--- src/rtl/risk_pkg.sv ---
// Shared defaults and FSM state type for the Monte Carlo batch statistics finalizer.
package risk_pkg;

  localparam int unsigned ACC_W     = 27;
  localparam int unsigned OUT_W     = 18;
  localparam int unsigned LOG2_N    = 10;
  localparam int unsigned FRAC      = 8;
  localparam int unsigned SQ_CYCLES = OUT_W;

  typedef enum logic [2:0] {
    IDLE,
    MEAN,
    SQUARE,
    VAR,
    DONE
  } stateT;

endpackage

--- src/rtl/seq_mult_u.sv ---
// Unsigned W x W shift-add multiplier: one partial product per clock,
// product valid (done pulse) exactly W clocks after the start edge.
module seq_mult_u
  import risk_pkg::*;
#(
  parameter int unsigned W = SQ_CYCLES
) (
  input  logic           clk,
  input  logic           rstN,
  input  logic           start,
  input  logic [W-1:0]   a,
  input  logic [W-1:0]   b,
  output logic           done,
  output logic [2*W-1:0] product
);

  localparam int unsigned CW = $clog2(W + 1);

  logic [2*W-1:0] aSh;
  logic [W-1:0]   bSh;
  logic [CW-1:0]  cnt;

  always_ff @(posedge clk or negedge rstN) begin
    if (!rstN) begin
      aSh     <= '0;
      bSh     <= '0;
      cnt     <= '0;
      product <= '0;
      done    <= 1'b0;
    end else begin
      done <= 1'b0;
      if (start) begin
        aSh     <= (2*W)'(a);
        bSh     <= b;
        product <= '0;
        cnt     <= CW'(W);
      end else if (cnt != '0) begin
        if (bSh[0]) product <= product + aSh;
        aSh  <= aSh << 1;
        bSh  <= bSh >> 1;
        cnt  <= cnt - CW'(1);
        done <= (cnt == CW'(1));
      end
    end
  end

endmodule

--- src/rtl/risk_stats_finalize.sv ---
// Converts batch accumulators (sum, sum of squares) into mean and clamped
// variance using a single sequential multiplier for mean^2.
module risk_stats_finalize #(
  parameter int unsigned ACC_W  = risk_pkg::ACC_W,
  parameter int unsigned OUT_W  = risk_pkg::OUT_W,
  parameter int unsigned LOG2_N = risk_pkg::LOG2_N,
  parameter int unsigned FRAC   = risk_pkg::FRAC
) (
  input  logic             CLK,
  input  logic             RST_N,
  input  logic             iStart,
  input  logic [ACC_W-1:0] iAcc1,
  input  logic [ACC_W-1:0] iAcc2,
  output logic             oBusy,
  output logic             oValid,
  output logic [OUT_W-1:0] oMean,
  output logic [OUT_W-1:0] oVar,
  output logic             oClamp
);

  import risk_pkg::*;

  localparam int unsigned PW    = 2 * OUT_W;
  localparam int unsigned DW    = PW + 1;
  localparam int unsigned CNT_W = $clog2(OUT_W + 1);
  localparam logic [CNT_W-1:0] SQ_LAST = CNT_W'(OUT_W - 1);

  stateT state, stateNxt;

  logic [ACC_W-1:0] acc1Q, acc2Q;
  logic [OUT_W-1:0] meanQ;
  logic [CNT_W-1:0] sqCnt;

  logic [OUT_W-1:0] meanNow, absMean;
  logic             multStart, multDone;
  logic [PW-1:0]    product;
  logic [DW-1:0]    ex2W, msqW, diff;
  logic             diffNeg, diffOver;
  logic             capture, finish;

  assign meanNow   = OUT_W'($signed(acc1Q) >>> LOG2_N);
  assign absMean   = meanNow[OUT_W-1] ? -meanNow : meanNow;
  assign multStart = (state == MEAN);

  // Both operands are unsigned and fit in DW bits, so the MSB of the
  // difference is a reliable sign.
  assign ex2W     = DW'(acc2Q >> LOG2_N);
  assign msqW     = DW'(product >> FRAC);
  assign diff     = ex2W - msqW;
  assign diffNeg  = diff[DW-1];
  assign diffOver = |diff[PW-1:OUT_W];

  assign capture = iStart && ((state == IDLE) || (state == DONE));
  assign finish  = (state == VAR) && multDone;
  assign oBusy   = (state != IDLE);

  seq_mult_u #(.W(OUT_W)) uMult (
    .clk     (CLK),
    .rstN    (RST_N),
    .start   (multStart),
    .a       (absMean),
    .b       (absMean),
    .done    (multDone),
    .product (product)
  );

  always_ff @(posedge CLK or negedge RST_N) begin
    if (!RST_N) state <= IDLE;
    else        state <= stateNxt;
  end

  always_comb begin
    stateNxt = state;
    unique case (state)
      IDLE:    if (iStart) stateNxt = MEAN;
      MEAN:    stateNxt = SQUARE;
      SQUARE:  if (sqCnt == SQ_LAST) stateNxt = VAR;
      VAR:     if (multDone) stateNxt = DONE;
      DONE:    stateNxt = iStart ? MEAN : IDLE;
      default: stateNxt = IDLE;
    endcase
  end

  always_ff @(posedge CLK or negedge RST_N) begin
    if (!RST_N) begin
      acc1Q  <= '0;
      acc2Q  <= '0;
      meanQ  <= '0;
      sqCnt  <= '0;
      oValid <= 1'b0;
      oMean  <= '0;
      oVar   <= '0;
      oClamp <= 1'b0;
    end else begin
      oValid <= 1'b0;
      if (capture) begin
        acc1Q <= iAcc1;
        acc2Q <= iAcc2;
      end
      if (state == MEAN) begin
        meanQ <= meanNow;
        sqCnt <= '0;
      end
      if (state == SQUARE) sqCnt <= sqCnt + 1'b1;
      if (finish) begin
        oValid <= 1'b1;
        oMean  <= meanQ;
        oClamp <= diffNeg;
        oVar   <= diffNeg ? '0 : (diffOver ? '1 : diff[OUT_W-1:0]);
      end
    end
  end

endmodule
--- config.mk ---
export PLATFORM = ihp-sg13g2
export DESIGN_NAME = risk_stats_finalize
export DESIGN_NICKNAME = d
export VERILOG_FILES = /design/src/rtl/risk_pkg.sv /design/src/rtl/seq_mult_u.sv /design/src/rtl/risk_stats_finalize.sv
export SDC_FILE = /design/constraint.sdc
export NUM_CORES = 1
export LEC_CHECK = 0
export BUFFER_PORTS_ARGS = -buffer_cell sg13g2_buf_2
export CAP_MARGIN = 30
export CORE_ASPECT_RATIO = 0.7
export CORE_MARGIN = 20
export CORE_UTILIZATION = 56
export CTS_BUF_LIST = sg13g2_buf_2 sg13g2_buf_4 sg13g2_buf_8
export DETAILED_ROUTE_END_ITERATION = 8
export PLACE_DENSITY_LB_ADDON = 0.25
export RECOVER_POWER = 25
export SLEW_MARGIN = 20
export SYNTH_ARGS = -nofsm -noshare
export SYNTH_HDL_FRONTEND = slang
export SYNTH_HIERARCHICAL = 1
export SYNTH_SLANG_ARGS = --single-unit
--- constraint.sdc ---
create_clock -name CLK -period 1.9 [get_ports CLK]
set_input_delay 0.095 -clock CLK [delete_from_list [all_inputs] [get_ports CLK]]
set_output_delay 0.095 -clock CLK [all_outputs]
set_load 0.01 [all_outputs]
==> results of run 1 <==
## flip-flops by register name, indices dropped and copies added, names as in the netlist, 5 cells and up
| signal | flops |
|---|---|
| acc1Q | 17 |
| uMult/aSh | 36 |
| uMult/bSh | 18 |
| sqCnt | 5 |
| meanQ | 17 |
| acc2Q | 17 |
| oMean | 17 |
| oVar | 17 |
| uMult/product | 36 |
| uMult/cnt | 5 |
## what timing repair did
action                     4_1_cts  5_1_grt
gates resized for setup         23       51
setup endpoints to repair       24       42
hold buffers                    34        0
setup buffers                   12       24
pin swaps                       16       39
hold endpoints to repair        34        0
## cell families (layout without fill, tap and decap cells)
kind of cell,Yosys count,count (layout),synth area share [%]
buf+inv,142,466,6.636
compound gates,262,262,12.57
other cells,1,3,0.03577
xor+xnor,112,112,8.013
flops,191,191,46.12
simple gates,481,481,20.45
mux,69,69,6.171
## path summary, 6_finish.rpt
check	start	end	slack, ns	cells after the start
worst min register to register	oVar[1]$_DFFE_PN0P_	oVar[1]$_DFFE_PN0P_	0.28	2
min in group asynchronous	RST_N	oMean[13]$_DFFE_PN0P_	0.28	2
worst max register to register	uMult/product[16]$_DFFE_PN0P_	uMult/product[34]$_DFFE_PN0P_	-0.14	14
max in group asynchronous	RST_N	uMult/bSh[7]$_DFFE_PN0P_	0.95	4
worst max-delay path	uMult/product[16]$_DFFE_PN0P_	uMult/product[34]$_DFFE_PN0P_	-0.14	14
worst min-delay path	iStart	state[0]$_DFFE_PN0P_	0.07	4
## cell usage after synthesis, drive strengths merged
master  number
dfrbpq     191
nand2      139
o21ai      116
nor2       112
a21oi      107
buf        104
xnor2       88
mux2        69
and2        49
inv         38
nor3        30
nand2b      28
nor2b       24
xor2        24
nor4        21
or2         19
nand3       18
a221oi      17
or3         17
a21o        13
a22oi        9
and3         8
nand3b       6
nand4        6
and4         2
or4          2
tielo        1
## worst max-delay path: stages (launching register included)
cell      delay [ns]
dfrbpq_1        0.19
and2_1          0.08
or2_1           0.11
or4_1           0.25
nor3_2          0.11
a221oi_1        0.09
buf_2           0.13
a21oi_2         0.10
a221oi_1        0.10
nor4_2          0.25
buf_1           0.12
nand4_1         0.12
nand4_1         0.09
xnor2_1         0.10
nor2_1          0.06
## through the flow
step / power, mW / hold WS, ns / TNS [ns] / cell area [µm²]
floorplan: 13.02 / 0.1920 / -0.01601 / 20350
global placement: 14.39 / 0.2732 / -0.5324 / 21680
detailed placement: 14.56 / 0.2784 / -1.306 / 21680
CTS: 17.80 / 0.04824 / -0.2523 / 23610
global route: 19.01 / 0.06075 / -3.079 / 23960
finish: 17.99 / 0.07414 / -0.5847 / 23960
## cell type report
cell class / count / area share (%)
Clock buffer: 52 / 4.936
Clock inverter: 1 / 0.02271
Inverter: 38 / 0.8631
Multi-Input combinational cell: 924 / 40.77
Sequential cell: 191 / 39.19
Tie cell: 3 / 0.09085
Timing Repair Buffer: 375 / 14.13
## layer usage
| metal | track usage (%) | share of wire, % | wire (µm) | up-vias |
|---|---|---|---|---|
| Metal2 | 21.58 | 53 | 19530 | 4358 |
| Metal3 | 14.95 | 45 | 16610 | 138 |
| Metal4 | 0 | 1.9 | 688 | 0 |
| Metal5 | 0 | 0 | 0 | - |
| Metal1 | - | - | - | 5029 |
## power by group through the flow
| stage | clock network, mW | registers [mW] | logic [mW] |
|---|---|---|---|
| 4_1_cts | 3.10 | 8.63 | 6.08 |
| 5_1_grt | 3.26 | 8.83 | 6.92 |
| 3_3_place_gp | 0 | 8.61 | 5.78 |
| 2_1_floorplan | 0 | 8.39 | 4.64 |
| 3_5_place_dp | 0 | 8.65 | 5.91 |
| 6_report | 3.07 | 8.66 | 6.26 |
==> qor.csv, run 1 <==
stage,metric,value,unit
power,ir_worst_vdd,12.41,mV
die,coreArea,35190,µm²
finish,syn2layout_area_growth,18.12,%
synthesis,yosys_warnings,4,
detailed_routing,drt-pass1-iter-count,5,
power,p_per_area,750.6,nW/µm²
detailed_routing,num_vias,9525,
die,die-area,53300,µm²
worst_setup_path,worstPathArrival,2.22,ns
sta,rsz0062_at_grt,true,
power,p_leak,850.5,nW
detailed_routing,ant_nets,0,
worst_setup_path,cp_data_required_time,2.08,ns
sta,relSlewSlack,89.90,%
synthesis,yosysTopAreaCellShare,46.12,%
finish,diodes,0,
clocking,cts_htree_levels,5,
finish,multi_input_area,9771,µm²
die,pin_count,96,
grt,grt_start_max_net_pins,17,
worst_setup_path,path_class,flip-flop to flip-flop,
worst_setup_path,critPathLaunchType,flip-flop,
sta,tightestPinTransition,0.2534,ns
synthesis,avgSynthCellArea,16.13,µm²
place,hpwl,27390,µm
place,place_ws,-0.1244,ns
finish,fin_util,68.11,%
detailed_routing,drt-initial-drc-count,423,
status,violations,"max-fanout violations, negative setup slack",
finish,fin_cells,1584,
finish,final_common_cell,buf_1,
place,gp_congestion,0.5104,
status,status,"finished, violations left",
power,cell_internal_pwr,12.62,mW
sta,fmax,490.4,MHz
sta,worst_slack,-0.1390,ns
clocking,clock_path_buffers,3,
power,switchingPower,5.362,mW
grt,antenna_found_initial,0,
power,clkPwrFrac,17.1,%
synthesis,syn_area,20290,µm²
synthesis,ys_top_cells_by_area,"dfrbpq_1, xnor2_1, mux2_1",
synthesis,synth_seq_cells,191,
detailed_routing,wirelength,36830,µm
finish,seqCellArea,9391,µm²
clocking,cts_tree,done,
place,dp.cells,1466,
finish,num-nets-final,1639,
sta,drv_fanout,1,
die,start_util,57.66,%
grt,grt_usage,8.948,%
grt,gr-total-overflow,0,
hold_path,hp-class,primary input to flip-flop,
sta,slew_violations,0,
finish,drive_gt1_share,14.27,%
synthesis,synth_top_area_cell,dfrbpq_1,
sta,setup_viol,9,
power,switching_share,29.81,%
detailed_routing,drc,0,
detailed_routing,wl_per_cell,23.25,µm
grt,grt_pass1_vias,9667,
sta,hold_viol,0,
place,io_buffers,74,
clocking,clock_latency,0.31,ns
finish,fill_cells,1710,
die,rows,41,
grt,grt_pass1_wl,58800,µm
die,die_w,267.5,µm
sta,fin_crit_sh,107.3,%
power,pwr-share-comb,34.8,%
detailed_routing,via_per_inst,6.013,
clocking,cts_buffers,49,
run,cap_violations,0,
die,n_tap_cell,0,
clocking,cts_root_buffer,buf_8,
sta,finalCriticalPeriod,2.039,ns
synthesis,yosysUniqueCellTypes,41,
finish,final_cell_mix,"buf_1, dfrbpq_1, nand2_1",
sta,skew,0.007838,ns
synthesis,synth_cells,1258,
power,power_frac_seq,48.1,%
worst_setup_path,crit_fanout,5,
worst_setup_path,end_kind,flip-flop,
synthesis,synth-seq-area-share,46.12,%
clocking,path_clk_slew,0.03,ns
clocking,clock_sinks,191,
die,die-height,199.3,µm
Power figures use the tool's default switching activity.
==> run 2, diff against run 1 <==
- CORE_UTILIZATION: 56 -> 55
==> qor.csv, run 2 (synthesized netlist as in run 1, its figures left out) <==
stage,metric,value,unit
finish,fin_util,67.76,%
detailed_routing,drc,0,
sta,setup_viol,10,
worst_setup_path,path_class,flip-flop to flip-flop,
power,total_power,18.09,mW
finish,drive_gt1_share,15.27,%
worst_setup_path,r2r_setup_slack,-0.15,ns
sta,drv_fanout,1,
detailed_routing,ant_nets,0,
run,cap_violations,0,
power,p_per_area,752.4,nW/µm²
grt,antenna_found_initial,0,
sta,tightestPinTransition,0.2723,ns
die,n_tap_cell,0,
die,rows,41,
worst_setup_path,critPathBufInv,4,
detailed_routing,drt-initial-drc-count,390,
sta,fmax,488.3,MHz
sta,worst_slack,-0.1480,ns
sta,skew,0.007155,ns
clocking,path_clk_slew,0.03,ns
hold_path,hold_path.startpoint,iStart,
place,hpwl,27460,µm
status,violations,"max-fanout violations, negative setup slack",
finish,multi_input_area,9856,µm²
worst_setup_path,slowest_delay,0.18,ns
finish,seqCellArea,9382,µm²
clocking,clock_sinks,191,
grt,grt_pass1_wl,59730,µm
worst_setup_path,cpLargestDelayFamily,compound AO/OA/AOI/OAI gates,
finish,final_common_cell,buf_1,
sta,hold_viol,0,
grt,grt_start_max_net_pins,17,
clocking,cts_htree_levels,5,
detailed_routing,wl_per_cell,23.71,µm
status,status,"finished, violations left",
hold_path,hold_end,state[0]$_DFFE_PN0P_,
worst_setup_path,end_kind,flip-flop,
grt,grt_pass1_vias,9658,
die,die-height,200.7,µm
place,place_area,21640,µm²
sta,relSlewSlack,89.14,%
clocking,cts_tree,done,
die,start_util,57.18,%
finish,fin_area,24040,µm²
detailed_routing,via_per_inst,5.987,
die,pin_count,96,
worst_setup_path,cp_data_required_time,2.08,ns
finish,num-nets-final,1641,
finish,diodes,0,
power,p_leak,879.1,nW
clocking,clock_latency,0.31,ns
clocking,cts_root_buffer,buf_8,
sta,fin_crit_sh,107.8,%
sta,rsz0062_at_grt,true,
worst_setup_path,crit_fanout,4,
worst_setup_path,rr_worst_depth,16,
finish,top_regs,"uMult/aSh x36, uMult/product x36, uMult/bSh x18",
finish,final_cell_mix,"buf_1, dfrbpq_1, nand2_1",
grt,gr-total-overflow,0,
die,coreArea,35480,µm²
grt,grt_usage,9.029,%
detailed_routing,wirelength,37580,µm
hold_path,hp-class,primary input to flip-flop,
worst_setup_path,critPathLaunchType,flip-flop,
die,die-area,54100,µm²
detailed_routing,num_vias,9490,
sta,slew_violations,0,
sta,finalCriticalPeriod,2.048,ns
worst_setup_path,crit_path_cell_trace,buf_1 > a21oi_1 > nand2b_1 > a221oi_1 > nand3b_1 > a221oi_1 > buf_2 > buf_1 > a21oi_2 > a221oi_1 > buf_1 > nor4_2 > nor3_2 > xor2_1 > or3_1 > a21oi_2,
finish,fill_cells,1679,
hold_path,holdPathStages,4,
worst_setup_path,r2r_start,uMult/product[15]$_DFFE_PN0P_,
finish,syn2layout_area_growth,18.51,%
sta,timing.setup.tns,-0.8460,ns
place,io_buffers,74,
detailed_routing,drt-pass1-iter-count,4,
worst_setup_path,crit_slowest_cell,dfrbpq_1,
place,gp_congestion,0.4782,
clocking,clock_path_buffers,3,
die,die_w,269.6,µm
worst_setup_path,worstPathArrival,2.22,ns
worst_setup_path,r2r_end,uMult/product[35]$_DFFE_PN0P_,
power,ir_worst_vdd,27.58,mV
clocking,cts_buffers,49,
run 2: cell types whose count changed in the layout (fill, tap and decap cells not counted), sizes merged:
cell	before	now
buf	393	394
run 2: worst max path at each step:
stage | from | to | slack [ns] | cells past startpoint
3_5_place_dp | uMult/aSh[6]$_DFFE_PN0P_ | uMult/product[28]$_DFFE_PN0P_ | -0.17 | 16
4_1_cts | uMult/product[2]$_DFFE_PN0P_ | uMult/product[27]$_DFFE_PN0P_ | -0.07 | 15
6_report | uMult/product[15]$_DFFE_PN0P_ | uMult/product[35]$_DFFE_PN0P_ | -0.15 | 16
5_1_grt | uMult/product[2]$_DFFE_PN0P_ | uMult/product[35]$_DFFE_PN0P_ | -0.29 | 15
3_3_place_gp | uMult/aSh[6]$_DFFE_PN0P_ | uMult/product[28]$_DFFE_PN0P_ | -0.10 | 16
2_1_floorplan | uMult/product[11]$_DFFE_PN0P_ | uMult/product[28]$_DFFE_PN0P_ | -0.02 | 14
run 2: cell type report:
cell class | instances | area share [%]
Sequential cell | 191 | 39.02
Multi-Input combinational cell | 924 | 40.99
Tie cell | 3 | 0.09055
Clock buffer | 51 | 4.882
Timing Repair Buffer | 377 | 14.13
Clock inverter | 1 | 0.02264
Inverter | 38 | 0.8603
run 2: through the flow:
stage          worst slack, ns  cells  hold WS, ns
6_report               -0.1480   1585      0.08455
5_1_grt                -0.2945   1585      0.06613
4_1_cts               -0.07461   1562      0.05708
3_5_place_dp           -0.1747   1464       0.2749
3_3_place_gp           -0.1049   1464       0.2701
2_1_floorplan         -0.01601   1260       0.1920
run 2: worst reg2reg max path, stage by stage, from the launching register on:
cell	delay [ns]
dfrbpq_1	0.18
buf_1	0.12
a21oi_1	0.11
nand2b_1	0.09
a221oi_1	0.07
nand3b_1	0.16
a221oi_1	0.12
buf_2	0.13
buf_1	0.08
a21oi_2	0.06
a221oi_1	0.18
buf_1	0.14
nor4_2	0.05
nor3_2	0.11
xor2_1	0.11
or3_1	0.16
a21oi_2	0.07
run 2: layer usage:
layer,wire [µm],vias up,GRT usage [%]
Metal5,50,-,0
Metal4,751,6,0.1063
Metal3,16830,129,14.92
Metal2,19950,4317,21.92
Metal1,-,5038,-
run 2: report_power, final:
part           switching (mW)  internal (mW)
combinational            3.38           2.99
clock                    1.16           1.91
sequential              0.916           7.72
total                    5.46           12.6
run 2: what timing repair did:
item | CTS | global route
hold buffers | 34 | 0
setup buffers | 12 | 29
pin swaps | 21 | 38
endpoints found under the hold margin | 34 | 0
endpoints found under the setup margin | 25 | 44
resized for setup | 31 | 58
==> run 3, diff against run 2 <==
- ABC_AREA: not set -> 1
==> qor.csv, run 3 <==
stage,metric,value,unit
sta,slew_violations,0,
detailed_routing,wl_metal2,20750,µm
worst_setup_path,crit_fanout,3,
worst_setup_path,slowest_delay,0.19,ns
sta,fin_crit_sh,144.8,%
clocking,clock_latency,0.31,ns
synthesis,synth_top_area_cell,dfrbpq_1,
die,die-area,51340,µm²
status,violations,"max-fanout violations, negative setup slack",
die,die_w,262.4,µm
die,n_tap_cell,0,
sta,finalCriticalPeriod,2.752,ns
place,io_buffers,74,
die,die-height,195.7,µm
clocking,clock_path_buffers,3,
detailed_routing,wl_per_cell,23.28,µm
run,cap_violations,0,
clocking,cts_tree,done,
finish,syn2layout_area_growth,26.01,%
synthesis,ys_top_cells_by_area,"dfrbpq_1, nand2_1, o21ai_1",
synthesis,synth_seq_cells,191,
finish,fin_util,71.55,%
place,hpwl,27500,µm
place,dp.cells,1576,
grt,grt_start_max_net_pins,17,
finish,diodes,0,
detailed_routing,drt-initial-drc-count,716,
finish,final_cell_mix,"buf_1, nand2_1, dfrbpq_1",
synthesis,yosysUniqueCellTypes,34,
clocking,clock_sinks,191,
power,p_per_area,759.9,nW/µm²
sta,hold_viol,0,
grt,gr-total-overflow,0,
worst_setup_path,cp_data_required_time,2.09,ns
detailed_routing,num_vias,10540,
synthesis,syn_area,19040,µm²
worst_setup_path,end_kind,flip-flop,
sta,timing.setup.tns,-12.43,ns
worst_setup_path,crit_slowest_cell,dfrbpq_2,
detailed_routing,drc,0,
sta,fmax,363.4,MHz
detailed_routing,wirelength,42190,µm
clocking,cts_root_buffer,buf_8,
worst_setup_path,cp_common_cell,nand2_2,
die,coreArea,33530,µm²
detailed_routing,ant_nets,0,
synthesis,yosys_warnings,4,
die,rows,40,
detailed_routing,wl_metal4,2926,µm
grt,grt_usage,11.08,%
synthesis,synth_cells,1346,
sta,relSlewSlack,85.34,%
worst_setup_path,critPathLaunchType,flip-flop,
finish,fill_cells,1519,
power,ir_worst_vdd,33.85,mV
clocking,path_clk_slew,0.03,ns
status,status,"finished, violations left",
sta,rsz0062_at_grt,true,
finish,final_common_cell,buf_1,
finish,num-nets-final,1869,
sta,skew,0.008211,ns
grt,grt_pass1_vias,10790,
clocking,cts_htree_levels,5,
finish,top_regs,"uMult/aSh x36, uMult/product x36, uMult/bSh x18",
finish,fin_cells,1812,
sta,drv_fanout,1,
worst_setup_path,worstPathArrival,2.94,ns
clocking,cts_buffers,49,
worst_setup_path,path_class,flip-flop to flip-flop,
sta,worst_hold_slack,0.2870,ns
synthesis,synth_most_common_cell,nand2_1,
synthesis,yosysTopAreaCellShare,49.14,%
die,start_util,56.79,%
finish,fin_area,23990,µm²
place,gp_congestion,0.4907,
sta,tightestPinTransition,0.3675,ns
sta,worst_slack,-0.8516,ns
synthesis,synth_ff_type,dfrbpq_1,
synthesis,avgSynthCellArea,14.15,µm²
sta,setup_viol,32,
detailed_routing,via_per_inst,5.818,
die,pin_count,96,
synthesis,synthTopCellsByCount,"nand2_1, dfrbpq_1, inv_1",
grt,grt_pass1_wl,68580,µm
hold_path,hp-class,flip-flop to flip-flop,
detailed_routing,drt-pass1-iter-count,5,
place,place_area,20800,µm²
synthesis,synth-seq-area-share,49.14,%
finish,drive_gt1_share,15.18,%
power,p_leak,770.5,nW
detailed_routing,wl_metal3,18440,µm
grt,antenna_found_initial,0,
## run 3: power breakdown
part	total [mW]	switching, mW	internal (mW)
clock	3.05	1.15	1.90
sequential	8.49	0.687	7.80
combinational	6.69	4.06	2.63
## run 3: final cells by class
class / count / area (µm²) / share of cell area [%]
Clock buffer: 50 / 1165 / 4.855
Multi-Input combinational cell: 917 / 8377 / 34.92
Tie cell: 3 / 21.77 / 0.09075
Inverter: 190 / 1060 / 4.417
Timing Repair Buffer: 460 / 3995 / 16.65
Sequential cell: 191 / 9368 / 39.05
Clock inverter: 1 / 5.443 / 0.02269
## run 3: per-stage QoR
stage	total power, mW	setup WS, ns
floorplan	12.55	-0.2412
global placement	14.23	-0.3201
detailed placement	14.41	-0.4151
CTS	17.81	-0.4101
global route	19.30	-1.042
finish	18.23	-0.8516
## run 3: worst max-delay path: cells and delay by family (launching register included)
| kind | cells | cell delay [ns] |
|---|---|---|
| and+or+nand+nor | 32 | 1.88 |
| AOI/OAI and AO/OA | 1 | 0.13 |
| DFF | 1 | 0.19 |
| buffers and inverters | 4 | 0.40 |
## run 3: timing repair
| item | in CTS | in global routing |
|---|---|---|
| endpoints found under the setup margin | 17 | 63 |
| hold endpoints to repair | 35 | 2 |
| resized for setup | 18 | 92 |
| setup buffers | 256 | 63 |
| pin swaps | 20 | 45 |
| hold buffers | 35 | 1 |
## run 3: per-layer routing
metal	vias to the layer above	share of wire, %	global-route usage [%]
Metal5	-	0.14	0
Metal1	5352	-	-
Metal4	10	6.9	1.588
Metal2	4752	49	26.66
Metal3	428	44	17.23
## run 3: cell families after synthesis
logic type,synth area share [%]
and+or+nand+nor,25.19
muxes,2.106
buffers and inverters,7.719
DFF,49.14
xor gates and xnor gates,2.668
AOI/OAI and AO/OA,13.14
other,0.03812
## run 3: path summary, 6_finish.rpt
kind	start	end	slack, ns	cells after the start
worst max-delay path	uMult/aSh[0]$_DFFE_PN0P_	uMult/product[34]$_DFFE_PN0P_	-0.85	37
worst min-delay path	oVar[15]$_DFFE_PN0P_	oVar[15]$_DFFE_PN0P_	0.29	2
worst max register to register	uMult/aSh[0]$_DFFE_PN0P_	uMult/product[34]$_DFFE_PN0P_	-0.85	37
worst min register to register	oVar[15]$_DFFE_PN0P_	oVar[15]$_DFFE_PN0P_	0.29	2
max in group asynchronous	RST_N	acc1Q[24]$_DFFE_PN0P_	0.57	5
min in group asynchronous	RST_N	uMult/product[28]$_DFFE_PN0P_	0.45	2
